[config.mk]
export PLATFORM = asap7
export DESIGN_NAME = fifo_wr_arbiter
export DESIGN_NICKNAME = d
export VERILOG_FILES = /design/src/rtl/fifo_arb_pkg.sv /design/src/rtl/fifo_rr_picker.sv /design/src/rtl/fifo_wr_arbiter.sv
export SDC_FILE = /design/constraint.sdc
export NUM_CORES = 1
export LEC_CHECK = 0
export ABC_CLOCK_PERIOD_IN_PS = 590
export BUFFER_PORTS_ARGS = -buffer_cell BUFx2_ASAP7_75t_R
export CAP_MARGIN = 20
export CORE_ASPECT_RATIO = 0.75
export CORE_MARGIN = 1.5
export CORE_UTILIZATION = 28
export CORNER = WC
export CTS_CLUSTER_DIAMETER = 8
export DETAILED_ROUTE_END_ITERATION = 10
export GPL_TIMING_DRIVEN = 1
export PLACE_DENSITY = 0.59
export SLEW_MARGIN = 20
export SYNTH_ARGS = -nofsm -noshare
export SYNTH_HDL_FRONTEND = slang
export SYNTH_SLANG_ARGS = --single-unit
[constraint.sdc]
# times in ps, capacitances in fF
create_clock -name clk -period 590 [get_ports clk]
set_input_delay 147.5 -clock clk [delete_from_list [all_inputs] [get_ports clk]]
set_output_delay 147.5 -clock clk [all_outputs]
set_load 5 [all_outputs]
[src/rtl/fifo_arb_pkg.sv]
// rtl/fifo_arb_pkg.sv - shared defaults, state type and index-width helper for the FIFO write arbiter
package fifo_arb_pkg;

  localparam int NUM_REQ_DEF    = 4;
  localparam int FIFO_WIDTH_DEF = 16;
  localparam int FIFO_DEPTH_DEF = 8;

  typedef enum logic {
    PAUSE = 1'b0,
    RUN   = 1'b1
  } arb_state_e;

  // Width of a requester index; never below 1 so single-bit vectors stay legal.
  function automatic int rr_idx_w(input int n);
    return (n > 1) ? $clog2(n) : 1;
  endfunction

endpackage

[src/rtl/fifo_rr_picker.sv]
// rtl/fifo_rr_picker.sv - rotate-priority encoder: first valid at or after ptr, searching upward with wrap
module fifo_rr_picker
  import fifo_arb_pkg::*;
#(
  parameter int NUM_REQ = NUM_REQ_DEF,
  parameter int IW      = rr_idx_w(NUM_REQ_DEF)
) (
  input  logic [NUM_REQ-1:0] valid_i,
  input  logic [IW-1:0]      ptr_i,
  output logic [NUM_REQ-1:0] onehot_o,
  output logic [IW-1:0]      idx_o,
  output logic               any_o
);

  logic [2*NUM_REQ-1:0] dbl;
  logic [NUM_REQ-1:0]   rot;
  logic [IW:0]          sum;
  logic                 found;

  // Rotate the valid vector so ptr sits at bit 0, take the lowest set bit, then rotate the index back.
  always_comb begin
    dbl   = {valid_i, valid_i};
    rot   = dbl[ptr_i +: NUM_REQ];
    found = 1'b0;
    sum   = '0;
    idx_o = '0;
    for (int k = 0; k < NUM_REQ; k++) begin
      if (!found && rot[k]) begin
        found = 1'b1;
        sum   = {1'b0, ptr_i} + (IW+1)'(k);
        if (sum >= (IW+1)'(NUM_REQ)) begin
          sum = sum - (IW+1)'(NUM_REQ);
        end
        idx_o = sum[IW-1:0];
      end
    end
    any_o    = found;
    onehot_o = found ? (NUM_REQ'(1) << idx_o) : '0;
  end

endmodule

[src/rtl/fifo_wr_arbiter.sv]
// rtl/fifo_wr_arbiter.sv - round-robin write-port arbiter for a shared sync FIFO; FIFO_ARB_ACK_CHECK_EN adds ack_err
module fifo_wr_arbiter
  import fifo_arb_pkg::*;
#(
  parameter int NUM_REQ    = NUM_REQ_DEF,
  parameter int FIFO_WIDTH = FIFO_WIDTH_DEF,
  parameter int FIFO_DEPTH = FIFO_DEPTH_DEF
) (
  input  logic                          clk,
  input  logic                          rst_n,
  input  logic                          arb_en,
  input  logic [NUM_REQ-1:0]            req_valid,
  input  logic [NUM_REQ*FIFO_WIDTH-1:0] req_data,
  output logic [NUM_REQ-1:0]            req_ready,
  input  logic                          fifo_full,
  input  logic                          fifo_almostfull,
  input  logic                          fifo_wr_ack,
  input  logic                          fifo_overflow,
  output logic                          fifo_wr_en,
  output logic [FIFO_WIDTH-1:0]         fifo_data_in,
  output logic [rr_idx_w(NUM_REQ)-1:0]  grant_id,
  output logic                          busy,
  output logic                          err,
`ifdef FIFO_ARB_ACK_CHECK_EN
  output logic                          ack_err,
`endif
  input  logic                          err_clr
);

  localparam int IW = rr_idx_w(NUM_REQ);

  arb_state_e          state_q, state_d;
  logic [IW-1:0]       rr_ptr_q, rr_ptr_d;
  logic                wr_en_q, wr_en_d;
  logic [FIFO_WIDTH-1:0] data_q, data_d;
  logic [IW-1:0]       gid_q, gid_d;
  logic                err_q, err_d;

  logic [NUM_REQ-1:0]  pick_onehot;
  logic [IW-1:0]       pick_idx;
  logic                pick_any;
  logic [FIFO_WIDTH-1:0] pick_data;
  logic                space_ok;
  logic                grant_en;
  logic                xfer;

  // Flags lag our registered write by a cycle, so a pending write at almostfull counts as the last slot.
  assign space_ok  = !fifo_full && !(fifo_almostfull && wr_en_q);
  assign grant_en  = (state_q == RUN) && arb_en && space_ok;
  assign req_ready = grant_en ? pick_onehot : '0;
  assign xfer      = grant_en && pick_any;

  fifo_rr_picker #(
    .NUM_REQ (NUM_REQ),
    .IW      (IW)
  ) u_picker (
    .valid_i  (req_valid),
    .ptr_i    (rr_ptr_q),
    .onehot_o (pick_onehot),
    .idx_o    (pick_idx),
    .any_o    (pick_any)
  );

  // Select the winning requester's data slice.
  always_comb begin
    pick_data = '0;
    for (int i = 0; i < NUM_REQ; i++) begin
      if (pick_idx == IW'(i)) begin
        pick_data = req_data[i*FIFO_WIDTH +: FIFO_WIDTH];
      end
    end
  end

  // Run/pause next state; leaving RUN already blocks grants through arb_en in grant_en.
  always_comb begin
    state_d = state_q;
    case (state_q)
      PAUSE:   if (arb_en)  state_d = RUN;
      RUN:     if (!arb_en) state_d = PAUSE;
      default: state_d = PAUSE;
    endcase
  end

  // Write-port, pointer and sticky error next values.
  always_comb begin
    wr_en_d  = 1'b0;
    data_d   = data_q;
    gid_d    = gid_q;
    rr_ptr_d = rr_ptr_q;
    if (xfer) begin
      wr_en_d  = 1'b1;
      data_d   = pick_data;
      gid_d    = pick_idx;
      rr_ptr_d = (pick_idx == IW'(NUM_REQ-1)) ? '0 : pick_idx + 1'b1;
    end
    if (fifo_overflow) begin
      err_d = 1'b1;
    end else if (err_clr) begin
      err_d = 1'b0;
    end else begin
      err_d = err_q;
    end
  end

  // State and datapath registers; reset drops any write in flight and restarts at requester 0.
  always_ff @(posedge clk or negedge rst_n) begin
    if (!rst_n) begin
      state_q  <= PAUSE;
      rr_ptr_q <= '0;
      wr_en_q  <= 1'b0;
      data_q   <= '0;
      gid_q    <= '0;
      err_q    <= 1'b0;
    end else begin
      state_q  <= state_d;
      rr_ptr_q <= rr_ptr_d;
      wr_en_q  <= wr_en_d;
      data_q   <= data_d;
      gid_q    <= gid_d;
      err_q    <= err_d;
    end
  end

  assign fifo_wr_en   = wr_en_q;
  assign fifo_data_in = data_q;
  assign grant_id     = gid_q;
  assign err          = err_q;
  assign busy         = (|req_valid) || wr_en_q;

`ifdef FIFO_ARB_ACK_CHECK_EN
  logic wr_en_dly_q;
  logic ack_err_q, ack_err_d;

  // The FIFO acknowledges one cycle after it samples wr_en; any disagreement latches ack_err.
  always_comb begin
    if (fifo_wr_ack != wr_en_dly_q) begin
      ack_err_d = 1'b1;
    end else if (err_clr) begin
      ack_err_d = 1'b0;
    end else begin
      ack_err_d = ack_err_q;
    end
  end

  // Delayed write enable and sticky ack error.
  always_ff @(posedge clk or negedge rst_n) begin
    if (!rst_n) begin
      wr_en_dly_q <= 1'b0;
      ack_err_q   <= 1'b0;
    end else begin
      wr_en_dly_q <= wr_en_q;
      ack_err_q   <= ack_err_d;
    end
  end

  assign ack_err = ack_err_q;

  logic unused_ok;
  assign unused_ok = FIFO_DEPTH[0];
`else
  logic unused_ok;
  assign unused_ok = ^{fifo_wr_ack, FIFO_DEPTH[0]};
`endif

endmodule

[asap7_excerpts/config.mk]
# From asap7/config.mk (excerpt)
# A value set with ?= is a default, which the design's own settings replace.
export DONT_USE_CELLS          = *x1p*_ASAP7* *xp*_ASAP7*
export DONT_USE_CELLS          += SDF* ICG*
export IO_PLACER_H             ?= M4
export IO_PLACER_V             ?= M5
export MIN_ROUTING_LAYER       ?= M2
export MIN_CLK_ROUTING_LAYER   ?= M4
export MAX_ROUTING_LAYER       ?= M7
[asap7_excerpts/tech.lef]
# From asap7/lef/asap7_tech_1x_201209.lef (excerpt)
LAYER M1
  TYPE ROUTING ;
  DIRECTION VERTICAL ;
  PITCH 0.036 ;
  WIDTH 0.018 ;
END M1
LAYER M2
  TYPE ROUTING ;
  DIRECTION HORIZONTAL ;
  WIDTH 0.018 ;
  PITCH 0.045 0.036 ;
END M2
LAYER M3
  TYPE ROUTING ;
  DIRECTION VERTICAL ;
  PITCH 0.036 ;
  WIDTH 0.018 ;
END M3
LAYER M4
  TYPE ROUTING ;
  DIRECTION HORIZONTAL ;
  PITCH 0.048 ;
  WIDTH 0.024 ;
END M4
LAYER M5
  TYPE ROUTING ;
  DIRECTION VERTICAL ;
  PITCH 0.048 ;
  WIDTH 0.024 ;
END M5
LAYER M6
  TYPE ROUTING ;
  DIRECTION HORIZONTAL ;
  PITCH 0.064 ;
  WIDTH 0.032 ;
END M6
LAYER M7
  TYPE ROUTING ;
  DIRECTION VERTICAL ;
  PITCH 0.064 ;
  WIDTH 0.032 ;
  TYPE ROUTING ;
  DIRECTION VERTICAL ;
END M7
# From asap7/lef/asap7sc7p5t_28_R_1x_220121a.lef (excerpt)
SITE asap7sc7p5t
  CLASS CORE ;
  SIZE 0.054 BY 0.270 ;
END asap7sc7p5t
[asap7_excerpts/setRC.tcl]
# From asap7/setRC.tcl (excerpt)
# Resistance in kohm and capacitance in fF, per um of wire. Final timing uses extracted values instead.
set_layer_rc -layer M2 -resistance 4.62311E-02 -capacitance 1.84542E-01
set_layer_rc -layer M3 -resistance 3.63251E-02 -capacitance 1.53955E-01
set_layer_rc -layer M4 -resistance 2.03083E-02 -capacitance 1.89434E-01
set_layer_rc -layer M5 -resistance 1.93005E-02 -capacitance 1.71593E-01
set_layer_rc -layer M6 -resistance 1.18619E-02 -capacitance 1.76146E-01
set_layer_rc -layer M7 -resistance 1.25311E-02 -capacitance 1.47030E-01
set_wire_rc -signal -resistance 3.23151E-02 -capacitance 1.73323E-01
set_wire_rc -clock -resistance 5.13971E-02 -capacitance 1.44549E-01
[asap7_excerpts/cells.lib]
/* Excerpt of the cell library that the flow read, with its values unchanged. Cells: for some kinds
   of gate, the type with the most total area after synthesis of the first run. Some cells of the
   worst setup path after layout of the first run are included. Some of that path's arcs have their
   delay table, in full. Of an arc's conditions, only those that set its delay on the path are kept.
   All files have the units and conditions of the first. Other cells, attributes and tables are
   omitted. */
/* asap7/lib/NLDM/asap7sc7p5t_AO_RVT_SS_nldm_211120.lib.gz */
library (asap7sc7p5t_AO_RVT_SS_nldm_211120) {
  delay_model : table_lookup;
  capacitive_load_unit (1,ff);
  leakage_power_unit : "1pW";
  time_unit : "1ps";
  voltage_unit : "1V";
  nom_temperature : 100;
  nom_voltage : 0.63;
  operating_conditions (PVT_0P63V_100C) {
    process : 1;
    temperature : 100;
    voltage : 0.63;
  }
  cell (AO21x2_ASAP7_75t_R) {
    area : 0.10206;
    leakage_power () {
      value : 2239.41;
    }
    pin (Y) {
      direction : output;
      function : "(A1 * A2) + (B)";
      max_capacitance : 92.16;
    }
    pin (A1) {
      direction : input;
      capacitance : 0.514953;
      rise_capacitance : 0.514953;
      fall_capacitance : 0.508024;
    }
    pin (A2) {
      direction : input;
      capacitance : 0.529686;
      rise_capacitance : 0.529686;
      fall_capacitance : 0.529582;
    }
    pin (B) {
      direction : input;
      capacitance : 0.530288;
      rise_capacitance : 0.526534;
      fall_capacitance : 0.530288;
    }
  }
}
/* asap7/lib/NLDM/asap7sc7p5t_INVBUF_RVT_SS_nldm_220122.lib.gz */
library (asap7sc7p5t_INVBUF_RVT_SS_nldm_211120) {
  lu_table_template (delay_template_7x7_x1) {
    variable_1 : input_net_transition;
    variable_2 : total_output_net_capacitance;
  }
  cell (BUFx2_ASAP7_75t_R) {
    area : 0.0729;
    pin (Y) {
      direction : output;
      function : "A";
      max_capacitance : 92.16;
      timing () {
        related_pin : "A";
        timing_sense : positive_unate;
        timing_type : combinational;
        cell_rise (delay_template_7x7_x1) {
          index_1 ("5, 10, 20, 40, 80, 160, 320");
          index_2 ("1.44, 2.88, 5.76, 11.52, 23.04, 46.08, 92.16");
          values ( \
            "24.4071, 29.7048, 39.3654, 58.0474, 95.0163, 168.819, 316.285", \
            "26.3042, 31.6256, 41.1868, 59.9505, 96.839, 170.67, 318.201", \
            "29.897, 35.1704, 44.8399, 63.53, 100.531, 174.337, 321.807", \
            "36.702, 41.9959, 51.6744, 70.2806, 107.291, 181.112, 328.579", \
            "46.8935, 52.3365, 62.1418, 80.8792, 117.768, 191.583, 339.081", \
            "60.9308, 66.7068, 76.5867, 95.437, 132.318, 205.994, 353.48", \
            "79.8397, 86.3696, 96.8407, 115.442, 152.355, 226.391, 373.977" \
          );
        }
      }
    }
    pin (A) {
      direction : input;
      capacitance : 0.5065;
      rise_capacitance : 0.5065;
      fall_capacitance : 0.506375;
    }
  }
}
/* asap7/lib/NLDM/asap7sc7p5t_OA_RVT_SS_nldm_211120.lib.gz */
library (asap7sc7p5t_OA_RVT_SS_nldm_211120) {
  lu_table_template (delay_template_7x7_x1) {
    variable_1 : input_net_transition;
    variable_2 : total_output_net_capacitance;
  }
  cell (OA21x2_ASAP7_75t_R) {
    area : 0.10206;
    pin (Y) {
      direction : output;
      function : "(A1 * B) + (A2 * B)";
      max_capacitance : 92.16;
      timing () {
        related_pin : "B";
        timing_sense : positive_unate;
        timing_type : combinational;
        when : "(A1 * !A2)";
        cell_rise (delay_template_7x7_x1) {
          index_1 ("5, 10, 20, 40, 80, 160, 320");
          index_2 ("1.44, 2.88, 5.76, 11.52, 23.04, 46.08, 92.16");
          values ( \
            "31.3748, 37.1879, 47.3201, 66.2706, 103.404, 177.302, 324.842", \
            "32.7354, 38.5181, 48.6489, 67.6206, 104.745, 178.646, 326.18", \
            "35.238, 41.0318, 51.1656, 70.1338, 107.277, 181.18, 328.713", \
            "40.1875, 45.9779, 56.11, 75.0625, 112.223, 186.125, 333.661", \
            "48.4416, 54.4008, 64.7197, 83.7389, 120.904, 194.813, 342.381", \
            "60.4605, 66.692, 77.1917, 96.3661, 133.995, 207.638, 355.171", \
            "77.876, 84.6309, 95.6108, 115.022, 152.373, 226.569, 374.313" \
          );
        }
      }
    }
    pin (A1) {
      direction : input;
      capacitance : 0.513005;
      rise_capacitance : 0.508331;
      fall_capacitance : 0.513005;
    }
    pin (A2) {
      direction : input;
      capacitance : 0.542924;
      rise_capacitance : 0.542924;
      fall_capacitance : 0.542145;
    }
    pin (B) {
      direction : input;
      capacitance : 0.531608;
      rise_capacitance : 0.531608;
      fall_capacitance : 0.525547;
    }
  }
}
/* asap7/lib/NLDM/asap7sc7p5t_SEQ_RVT_SS_nldm_220123.lib */
library (asap7sc7p5t_SEQ_RVT_SS_nldm_220123) {
  cell (DFFASRHQNx1_ASAP7_75t_R) {
    area : 0.37908;
    leakage_power () {
      value : 4004.39;
    }
    pin (QN) {
      direction : output;
      function : "IQN";
      max_capacitance : 46.08;
    }
    pin (CLK) {
      direction : input;
      capacitance : 0.433982;
      rise_capacitance : 0.433982;
      fall_capacitance : 0.433396;
    }
    pin (D) {
      direction : input;
      capacitance : 0.527811;
      rise_capacitance : 0.527811;
      fall_capacitance : 0.521693;
    }
    pin (RESETN) {
      direction : input;
      capacitance : 0.704025;
      rise_capacitance : 0.704025;
      fall_capacitance : 0.701066;
    }
    pin (SETN) {
      direction : input;
      capacitance : 1.02641;
      rise_capacitance : 1.02641;
      fall_capacitance : 1.0259;
    }
    ff (IQN,IQNN) {
      clear : "!SETN";
      clocked_on : "CLK";
      next_state : "!D";
      preset : "!RESETN";
    }
  }
}
/* asap7/lib/NLDM/asap7sc7p5t_SIMPLE_RVT_SS_nldm_211120.lib.gz */
library (asap7sc7p5t_SIMPLE_RVT_SS_nldm_211120) {
  lu_table_template (delay_template_7x7_x1) {
    variable_1 : input_net_transition;
    variable_2 : total_output_net_capacitance;
  }
  cell (AND3x1_ASAP7_75t_R) {
    area : 0.08748;
    leakage_power () {
      value : 1507.8;
    }
    pin (Y) {
      direction : output;
      function : "(A * B * C)";
      max_capacitance : 46.08;
    }
    pin (A) {
      direction : input;
      capacitance : 0.548668;
      rise_capacitance : 0.547046;
      fall_capacitance : 0.548668;
    }
    pin (B) {
      direction : input;
      capacitance : 0.511133;
      rise_capacitance : 0.511133;
      fall_capacitance : 0.501984;
    }
    pin (C) {
      direction : input;
      capacitance : 0.510343;
      rise_capacitance : 0.510343;
      fall_capacitance : 0.499426;
    }
  }
  cell (NAND2x1_ASAP7_75t_R) {
    area : 0.08748;
    pin (Y) {
      direction : output;
      function : "(!A) + (!B)";
      max_capacitance : 46.08;
      timing () {
        related_pin : "B";
        timing_sense : negative_unate;
        timing_type : combinational;
        cell_rise (delay_template_7x7_x1) {
          index_1 ("5, 10, 20, 40, 80, 160, 320");
          index_2 ("0.72, 1.44, 2.88, 5.76, 11.52, 23.04, 46.08");
          values ( \
            "12.3744, 17.2705, 26.6898, 45.2205, 82.0822, 155.694, 302.851", \
            "13.9611, 18.9133, 28.3629, 46.9443, 83.8282, 157.491, 304.64", \
            "17.548, 22.3197, 31.8669, 50.5575, 87.4359, 161.049, 308.168", \
            "23.1055, 29.3877, 39.2225, 57.8283, 94.6082, 168.332, 315.63", \
            "30.7731, 39.3122, 52.6255, 72.7843, 109.539, 182.741, 330.503", \
            "41.2719, 53.0757, 71.5333, 99.1841, 140.36, 213.306, 360.3", \
            "56.4957, 71.9807, 96.7436, 134.789, 192.036, 275.345, 422.132" \
          );
        }
      }
    }
    pin (A) {
      direction : input;
      capacitance : 0.924899;
      rise_capacitance : 0.924899;
      fall_capacitance : 0.89242;
    }
    pin (B) {
      direction : input;
      capacitance : 0.924444;
      rise_capacitance : 0.924352;
      fall_capacitance : 0.924444;
    }
  }
  cell (OR4x1_ASAP7_75t_R) {
    area : 0.10206;
    leakage_power () {
      value : 1032.95;
    }
    pin (Y) {
      direction : output;
      function : "(A) + (B) + (C) + (D)";
      max_capacitance : 46.08;
    }
    pin (A) {
      direction : input;
      capacitance : 0.553988;
      rise_capacitance : 0.553988;
      fall_capacitance : 0.55117;
    }
    pin (B) {
      direction : input;
      capacitance : 0.50988;
      rise_capacitance : 0.503481;
      fall_capacitance : 0.50988;
    }
    pin (C) {
      direction : input;
      capacitance : 0.505853;
      rise_capacitance : 0.497947;
      fall_capacitance : 0.505853;
    }
    pin (D) {
      direction : input;
      capacitance : 0.524946;
      rise_capacitance : 0.515291;
      fall_capacitance : 0.524946;
    }
  }
}
Cells and area after synthesis of the first run, for the excerpt's cell types --
Instances and area:
- DFFASRHQNx1 | count 23, area 8.719 um2
- AND3x1 | count 68, area 5.949 um2
- AO21x2 | count 16, area 1.633 um2
- OR4x1 | count 16, area 1.633 um2
- BUFx2 | count 7, area 0.510 um2
- NAND2x1 | count 5, area 0.437 um2
- OA21x2 | count 4, area 0.408 um2
- types not in the excerpt (17) | count 71, area 6.459 um2
- total | count 210, area 25.748 um2

Slew, load and delay along the final worst setup path of the first run --
With extracted wires. A load is pins plus wire; the timer also models wire resistance, so a delay can differ from the table's value at that load.
Start of the path: path type reg-to-output, clock arrival at the launching flip-flop 76.2 ps
Arcs:
- DFFASRHQNx1 | timing arc CLK->QN, edge in and out rise->fall, input wire delay 0.0 ps, slew at the input 37.6 ps, fanout 5, load 3.90 fF, arc delay 122.7 ps
- AO21x1 | timing arc A1->Y, edge in and out fall->fall, input wire delay 0.2 ps, slew at the input 71.8 ps, fanout 1, load 1.00 fF, arc delay 48.8 ps
- NAND2x1 | timing arc B->Y, edge in and out fall->rise, input wire delay 0.1 ps, slew at the input 19.4 ps, fanout 2, load 1.83 fF, arc delay 24.7 ps
- OA21x2 | timing arc B->Y, edge in and out rise->rise, input wire delay 0.1 ps, slew at the input 46.6 ps, fanout 9, load 6.52 fF, arc delay 59.5 ps
- AND3x1 | timing arc B->Y, edge in and out rise->rise, input wire delay 1.3 ps, slew at the input 55.9 ps, fanout 1, load 0.60 fF, arc delay 44.1 ps
- BUFx2 | timing arc A->Y, edge in and out rise->rise, input wire delay 0.0 ps, slew at the input 19.0 ps, fanout 1, load 5.27 fF, arc delay 42.6 ps
End of the path: data arrival time 420.6 ps, required time 442.5 ps, slack 21.9 ps

==> flow_metrics.env, run 1 <==
export IMPL_use_m2_pct=12.0
export IMPL_avgSynthCellArea_um2=0.123
export IMPL_cts_made_buffers=3
export IMPL_crit_arrival_ps=421
export IMPL_rsz0062_at_grt="false"
export IMPL_ir_drop_mv=2.06
export IMPL_synthTopCellsByArea="DFFASRHQNx1, AND3x1, AO21x2"
export IMPL_grt_pass1_vias=2266
export IMPL_root_buffer="BUFx4"
export IMPL_fin_crit_sh_pct=96.3
export IMPL_coreArea_um2=89.2
export IMPL_end_kind="primary output"
export IMPL_required_ps=443
export IMPL_viasPerCell=6.28
export IMPL_grt_usage_pct=5.50
export IMPL_gr_usage_m3_pct=9.40
export IMPL_io_pin_count=101
export IMPL_cts_buffer_depth=2
export IMPL_ant_nets=0
export IMPL_synth_seq_area_share_pct=33.9
export IMPL_finalWirelength_um=727
export IMPL_synthFlopType="DFFASRHQNx1"
export IMPL_crit_type="reg2out"
export IMPL_grt_busiest_layer="M2"
export IMPL_synth_top_area_share_pct=33.9
export IMPL_die_area_um2=159
export IMPL_cts_repair_resized=0
export IMPL_clock_sinks=23
export IMPL_layout_drive_gt1_share_pct=42.4
export IMPL_netlist_instances=210
export IMPL_worstHoldPathType="in2reg"
export IMPL_use_m4_pct=3.44
export IMPL_tns_ps=0
export IMPL_final_core_util_pct=38.4
export IMPL_crit_fanout=9
export IMPL_grt_pass1_wl_mm=1.12
export IMPL_wire_per_inst_um=1.90
export IMPL_grt_remaining_overflow=0
export IMPL_synth_most_common_cell="AND3x1"
export IMPL_start_util_pct=28.9
export IMPL_grt_start_max_net_pins=41
export IMPL_post_cts_repair_setup_buffers=0
export IMPL_worstMarginPinSlew_ps=162
export IMPL_p_leak_nw=342
export IMPL_startpoint_type="flip-flop"
export IMPL_min_period_ps=568
export IMPL_p_per_area_nw_per_um2=6750
export IMPL_place_port_buffers=99
export IMPL_cap_violations=0
export IMPL_fin_skew_ps=4.00
export IMPL_syn_area_um2=25.7
export IMPL_outcome="finished clean"
export IMPL_yosysWarnings=1
export IMPL_ys_types=24
export IMPL_cts_tree="built"
export IMPL_synth_top_area_cell="DFFASRHQNx1"
export IMPL_drtPass1Iterations=4
export IMPL_postCtsHoldBufs=0
export IMPL_vias=2405
export IMPL_fp_dieW_um=14.1
export IMPL_whs_ps=69.2
export IMPL_rows=30
export IMPL_synth_seq_cells=23
export IMPL_htreeDepth=1
export IMPL_die_h_um=11.3
export IMPL_setup_viol=0
export IMPL_antenna_cells=0
export IMPL_finalHoldViolations=0
export IMPL_clk_pin_slew_worst_paths_ps=38
export IMPL_nets=400
export IMPL_max_clock_freq_mhz=1760
export IMPL_synthArstFlopShare_pct=100
export IMPL_hpwl_um=561
export IMPL_drc=0
export IMPL_initialDrtViolationCount=54
export IMPL_syn2layout_area_growth_pct=33.0
export IMPL_yosys_top_cells_count="AND3x1, INVx1, DFFASRHQNx1, NOR2x1"
export IMPL_drv_slew=0
export IMPL_insertion_delay_ps=76
export IMPL_gp_congestion=0.513
export IMPL_slew_headroom_pct=49.5
## per-layer routing
metal	vias up	wire (um)	share of wire [%]
M5	0	58	8.0
M1	922	-	-
M7	-	0	0
M3	184	283	39
M2	1242	288	40
M6	0	0	0
M4	57	97	13
## power by group
| part | switching (mW) | leakage [nW] | internal, mW |
|---|---|---|---|
| registers | 0.0106 | 53.1 | 0.0527 |
| logic | 0.0799 | 283 | 0.0680 |
| clock network | 0.0111 | 5.89 | 0.00850 |
| total | 0.101 | 342 | 0.129 |
## cell families after synthesis
| family | share of synthesized area (%) |
|---|---|
| flip-flops | 33.9 |
| buffers and inverters | 13.9 |
| other | 0.170 |
| AO/OA/AOI/OAI | 12.3 |
| XOR/XNOR | 0.680 |
| AND/OR/NAND/NOR | 39.1 |
## final cells by class
| cell class | instances | area, um^2 |
|---|---|---|
| clock buffer | 4 | 0.379 |
| fill | 499 | 55.0 |
| inverter | 27 | 1.22 |
| multi-input combinational | 141 | 13.4 |
| sequential | 23 | 8.72 |
| tap | 60 | 1.75 |
| tie | 23 | 1.01 |
| timing repair buffer | 105 | 7.74 |
## worst paths after layout
| kind | cells after the start | from | end | slack, ps |
|---|---|---|---|---|
| min in group asynchronous | 1 | rst_n | fifo_data_in[3] | 89 |
| max reg2reg | 7 | rr_ptr_q[0] | fifo_data_in[15] | 118 |
| min reg2reg | 1 | grant_id[0] | grant_id[0] | 84 |
| min | 1 | arb_en | state_q | 69 |
| max in group asynchronous | 1 | rst_n | fifo_data_in[9] | 462 |
| max | 5 | rr_ptr_q[0] | req_ready[2] | 22 |
## state kept, by name, summed over array words and instances (netlist names)
register and flops:
fifo_data_in 16, grant_id 2, rr_ptr_q 2, err 1, fifo_wr_en 1, state_q 1
## metrics by stage
step / std cells / setup slack [ps] / instance area, um^2 / power [mW]
global route: 383 / 8.08 / 34.2 / 0.242
detailed placement: 379 / 36.2 / 33.9 / 0.213
CTS: 383 / 20.4 / 34.2 / 0.233
finish: 383 / 21.9 / 34.2 / 0.231
global placement: 379 / 38.5 / 33.9 / 0.213
floorplan: 232 / 28.4 / 26.7 / 0.198
## worst max-delay path, stage by stage (launching register included)
cell and delay (ps):
DFFASRHQNx1 123, AO21x1 49, NAND2x1 25, OA21x2 59, AND3x1 44, BUFx2 43
## placed cells by master (no fill, tap or decap), types with 2 or more instances in the layout
cell and instances:
OAI21x1 3, NAND2x1 5, OA211x2 2, OA21x2 4
NOR2x1 17, OR2x2 2, INVx2 3, AND3x1 68
AO21x2 16, INVx1 24, BUFx3 3, BUFx4 3
DFFASRHQNx1 23, OR4x1 16, AO21x1 4, BUFx2 102
TIEHIx1 23
Power figures use the tool's default switching activity.
==> inputs of run 2 (changes only) <==
PLACE_DENSITY = 0.55   (was 0.59)
==> run 2 against run 1 <==
Clock power about the same. Sequential power is essentially flat. Power grew 0.43%. Critical path type unchanged.
==> flow_metrics.env, run 2 (synthesis results as in run 1) <==
export IMPL_outcome="finished clean"
export IMPL_cts_repair_resized=0
export IMPL_start_util_pct=28.9
export IMPL_rows=30
export IMPL_cts_tree="built"
export IMPL_reg2reg_from="rr_ptr_q[0]"
export IMPL_grt_remaining_overflow=0
export IMPL_m3_length_um=273
export IMPL_dp_cells=382
export IMPL_fin_skew_ps=4.07
export IMPL_gp_congestion=0.504
export IMPL_drv_slew=0
export IMPL_die_area_um2=159
export IMPL_gr_usage_m3_pct=8.38
export IMPL_cts_buffer_depth=2
export IMPL_postCtsHoldBufs=0
export IMPL_grt_busiest_layer="M2"
export IMPL_final_area_um2=34.4
export IMPL_wire_per_inst_um=1.96
export IMPL_slew_headroom_pct=48.1
export IMPL_drt_m2_wl_um=358
export IMPL_place_ws_ps=39.5
export IMPL_grt_pass1_vias=2179
export IMPL_syn2layout_area_growth_pct=33.6
export IMPL_vias=2366
export IMPL_crit_type="reg2out"
export IMPL_grt_usage_pct=5.53
export IMPL_clk_pin_slew_worst_paths_ps=38
export IMPL_root_buffer="BUFx4"
export IMPL_crit_arrival_ps=427
export IMPL_fill_cells=470
export IMPL_min_from="arb_en"
export IMPL_ant_nets=0
export IMPL_insertion_delay_ps=76
export IMPL_layout_commonest_cell="BUFx2"
export IMPL_nets=403
export IMPL_end_kind="primary output"
export IMPL_min_period_ps=574
export IMPL_antenna_cells=0
export IMPL_use_m4_pct=2.54
export IMPL_drc=0
export IMPL_layout_drive_gt1_share_pct=42.9
export IMPL_grt_pass1_wl_mm=1.13
export IMPL_cap_violations=0
export IMPL_finalHoldViolations=0
export IMPL_cts_made_buffers=3
export IMPL_layout_common_cells="BUFx2, AND3x1, INVx1"
export IMPL_coreArea_um2=89.2
export IMPL_startpoint_type="flip-flop"
export IMPL_setup_slack_ps=15.8
export IMPL_p_per_area_nw_per_um2=6740
export IMPL_fin_crit_sh_pct=97.3
export IMPL_fp_dieW_um=14.1
export IMPL_use_m2_pct=14.7
export IMPL_largest_register_ff_count=16
export IMPL_htreeDepth=1
export IMPL_p_leak_nw=344
export IMPL_rsz0062_at_grt="false"
export IMPL_ir_drop_mv=2.40
export IMPL_worstMarginPinSlew_ps=166
export IMPL_viasPerCell=6.13
export IMPL_clock_sinks=23
export IMPL_finalWirelength_um=755
export IMPL_crit_start="rr_ptr_q[0]"
export IMPL_wl_m4_um=80
export IMPL_post_cts_repair_setup_buffers=0
export IMPL_worstHoldPathType="in2reg"
export IMPL_required_ps=443
export IMPL_place_port_buffers=99
export IMPL_die_h_um=11.3
export IMPL_crit_fanout=9
export IMPL_stdcell_count=386
export IMPL_setup_viol=0
export IMPL_final_core_util_pct=38.6
export IMPL_io_pin_count=101
export IMPL_grt_start_max_net_pins=41
export IMPL_max_clock_freq_mhz=1740
export IMPL_tns_ps=0
export IMPL_place_area_um2=34.0
export IMPL_initialDrtViolationCount=56
export IMPL_drtPass1Iterations=3
export IMPL_hpwl_um=592
## run 2: changes by cell type in the layout (fill, tap and decap cells not counted), sizes merged
cell	change
BUF	+3
## run 2: worst max-delay path, stage by stage, from the launching register on
cell         delay, ps
DFFASRHQNx1        123
AO21x1              52
NAND2x1             27
OA21x2              58
AND3x1              44
BUFx2               45
## run 2: final timing paths
check | cells past startpoint | to | slack (ps)
setup / recovery | 5 | req_ready[2] | 16
hold / removal | 1 | state_q | 69
setup reg to reg | 7 | fifo_data_in[8] | 119
hold reg to reg | 1 | grant_id[0] | 82
max in group asynchronous | 1 | fifo_data_in[6] | 460
min in group asynchronous | 1 | fifo_data_in[1] | 92
## run 2: area by class of cell
class,instances,area (um^2),area share (%)
clock buffer,4,0.379,1.10
tap,60,1.75,5.08
sequential,23,8.72,25.3
multi-input combinational,141,13.4,39.0
timing repair buffer,108,7.92,23.0
tie,23,1.01,2.92
inverter,27,1.22,3.56
## run 2: power by group
group          leakage [nW]  switching, mW  total (mW)  internal, mW
Sequential             53.1         0.0104      0.0632        0.0528
Clock                  5.89         0.0110      0.0195       0.00850
Combinational           285         0.0806       0.149        0.0685
## run 2: stage by stage
step / hold WS [ps] / power, mW
2_1_floorplan: 79.5 / 0.198
3_3_place_gp: 83.3 / 0.214
3_5_place_dp: 83.2 / 0.214
4_1_cts: 66.8 / 0.234
5_1_grt: 66.2 / 0.242
6_report: 69.3 / 0.232
## run 2: routing by layer
layer	up-vias	part of all wire, %
M1	928	-
M2	1235	47
M3	161	36
M4	42	11
M5	0	5.7
M6	0	0
M7	-	0
==> inputs of run 3 (changes only) <==
GPL_TIMING_DRIVEN = 0   (was 1)
==> run 3 against run 2 <==
Via count is 11% higher. Combinational power is 20% higher. Utilization is 3.0 points higher. Clock skew is 0.61 ps higher. Count of clock-buffer cells in the layout stayed put. Global-route usage is 1.2 points higher. Cell count is 5.4% higher. Critical endpoint is now req_ready[0].
==> flow_metrics.env, run 3 (synthesis results as in run 1) <==
export IMPL_outcome="finished clean"
export IMPL_fin_skew_ps=4.68
export IMPL_drtPass1Iterations=4
export IMPL_worstHoldPathType="in2reg"
export IMPL_layout_common_cells="BUFx2, AND3x1, INVx1"
export IMPL_use_m4_pct=3.19
export IMPL_fp_dieW_um=14.1
export IMPL_startpoint_type="flip-flop"
export IMPL_gp_congestion=0.519
export IMPL_layout_commonest_cell="BUFx2"
export IMPL_syn2layout_area_growth_pct=44.1
export IMPL_p_per_area_nw_per_um2=7200
export IMPL_setup_viol=0
export IMPL_grt_usage_pct=6.68
export IMPL_tns_ps=0
export IMPL_place_port_buffers=99
export IMPL_rsz0062_at_grt="false"
export IMPL_ir_drop_mv=2.19
export IMPL_largest_register_ff_count=16
export IMPL_clk_pin_slew_worst_paths_ps=41
export IMPL_grt_pass1_vias=2329
export IMPL_wl_m4_um=120
export IMPL_cts_made_buffers=3
export IMPL_final_area_um2=37.1
export IMPL_viasPerCell=6.47
export IMPL_finalWirelength_um=914
export IMPL_drc=0
export IMPL_nets=424
export IMPL_wire_per_inst_um=2.25
export IMPL_drt_m2_wl_um=397
export IMPL_die_h_um=11.3
export IMPL_min_period_ps=575
export IMPL_slew_headroom_pct=45.0
export IMPL_cts_tree="built"
export IMPL_place_area_um2=35.7
export IMPL_m3_length_um=347
export IMPL_start_util_pct=28.9
export IMPL_rows=30
export IMPL_worstMarginPinSlew_ps=176
export IMPL_initialDrtViolationCount=19
export IMPL_drv_slew=0
export IMPL_die_area_um2=159
export IMPL_required_ps=443
export IMPL_crit_type="reg2out"
export IMPL_clock_sinks=23
export IMPL_grt_busiest_layer="M2"
export IMPL_grt_pass1_wl_mm=1.32
export IMPL_vias=2633
export IMPL_cts_buffer_depth=2
export IMPL_finalHoldViolations=0
export IMPL_insertion_delay_ps=78
export IMPL_coreArea_um2=89.2
export IMPL_cap_violations=0
export IMPL_max_clock_freq_mhz=1740
export IMPL_p_total_uw=267
export IMPL_final_core_util_pct=41.6
export IMPL_grt_remaining_overflow=0
export IMPL_hpwl_um=697
export IMPL_crit_fanout=6
export IMPL_root_buffer="BUFx4"
export IMPL_crit_arrival_ps=428
export IMPL_p_leak_nw=400
export IMPL_antenna_cells=0
export IMPL_htreeDepth=1
export IMPL_use_m2_pct=17.2
export IMPL_end_kind="primary output"
export IMPL_fin_crit_sh_pct=97.5
export IMPL_grt_start_max_net_pins=24
export IMPL_gr_usage_m3_pct=10.5
export IMPL_ant_nets=0
export IMPL_layout_drive_gt1_share_pct=46.4
export IMPL_io_pin_count=101
run 3: final cells by class:
class / instances / area (um^2)
repair buffers: 114 / 8.37
plain buffers: 15 / 2.11
flip-flops and latches: 23 / 8.72
inverters: 27 / 1.22
tie cells: 23 / 1.01
well taps: 60 / 1.75
multi-input cells: 141 / 13.4
clock buffers: 4 / 0.510
fillers: 513 / 52.1
run 3: power by group:
part / switching (mW) / leakage, nW / internal [mW]
logic: 0.0898 / 338 / 0.0888
registers: 0.0107 / 53.1 / 0.0527
clock network: 0.0119 / 9.19 / 0.0128
total: 0.112 / 400 / 0.154
run 3: metrics by stage:
| stage | setup WS (ps) | instances | hold slack, ps |
|---|---|---|---|
| after global routing | 0.919 | 407 | 65.2 |
| after floorplan | 28.4 | 232 | 79.5 |
| after detailed placement | -43.2 | 391 | 83.4 |
| after global placement | -43.2 | 391 | 83.9 |
| after CTS | 0.0257 | 395 | 67.6 |
| final | 14.9 | 407 | 68.7 |
run 3: worst paths after layout:
check | start | to | slack [ps] | cells past startpoint
setup / recovery | rr_ptr_q[0] | req_ready[0] | 15 | 6
hold / removal | arb_en | state_q | 69 | 1
setup reg to reg | rr_ptr_q[0] | fifo_data_in[0] | 94 | 9
hold reg to reg | grant_id[0] | grant_id[0] | 83 | 1
max in group asynchronous | rst_n | fifo_data_in[10] | 455 | 1
min in group asynchronous | rst_n | fifo_data_in[1] | 88 | 1
run 3: worst max-delay path: stages, from the launching register on:
cell and delay (ps):
DFFASRHQNx1 118, NAND2x1 21, OA211x2 63, OAI21x1 32
BUFx6f 36, AND3x1 35, BUFx2 42
run 3: timing repair:
action                     in CTS  in global routing
pin swaps                       4                  2
setup endpoints to repair       4                  4
gates cloned                    0                  0
setup buffers                   3                 12
hold buffers                    0                  0
resized for setup               5                  2
run 3: routing by layer:
| layer | part of all wire, % | up-vias |
|---|---|---|
| M1 | - | 970 |
| M2 | 43 | 1393 |
| M3 | 38 | 226 |
| M4 | 13 | 44 |
| M5 | 5.3 | 0 |
| M6 | 0 | 0 |
| M7 | 0 | - |
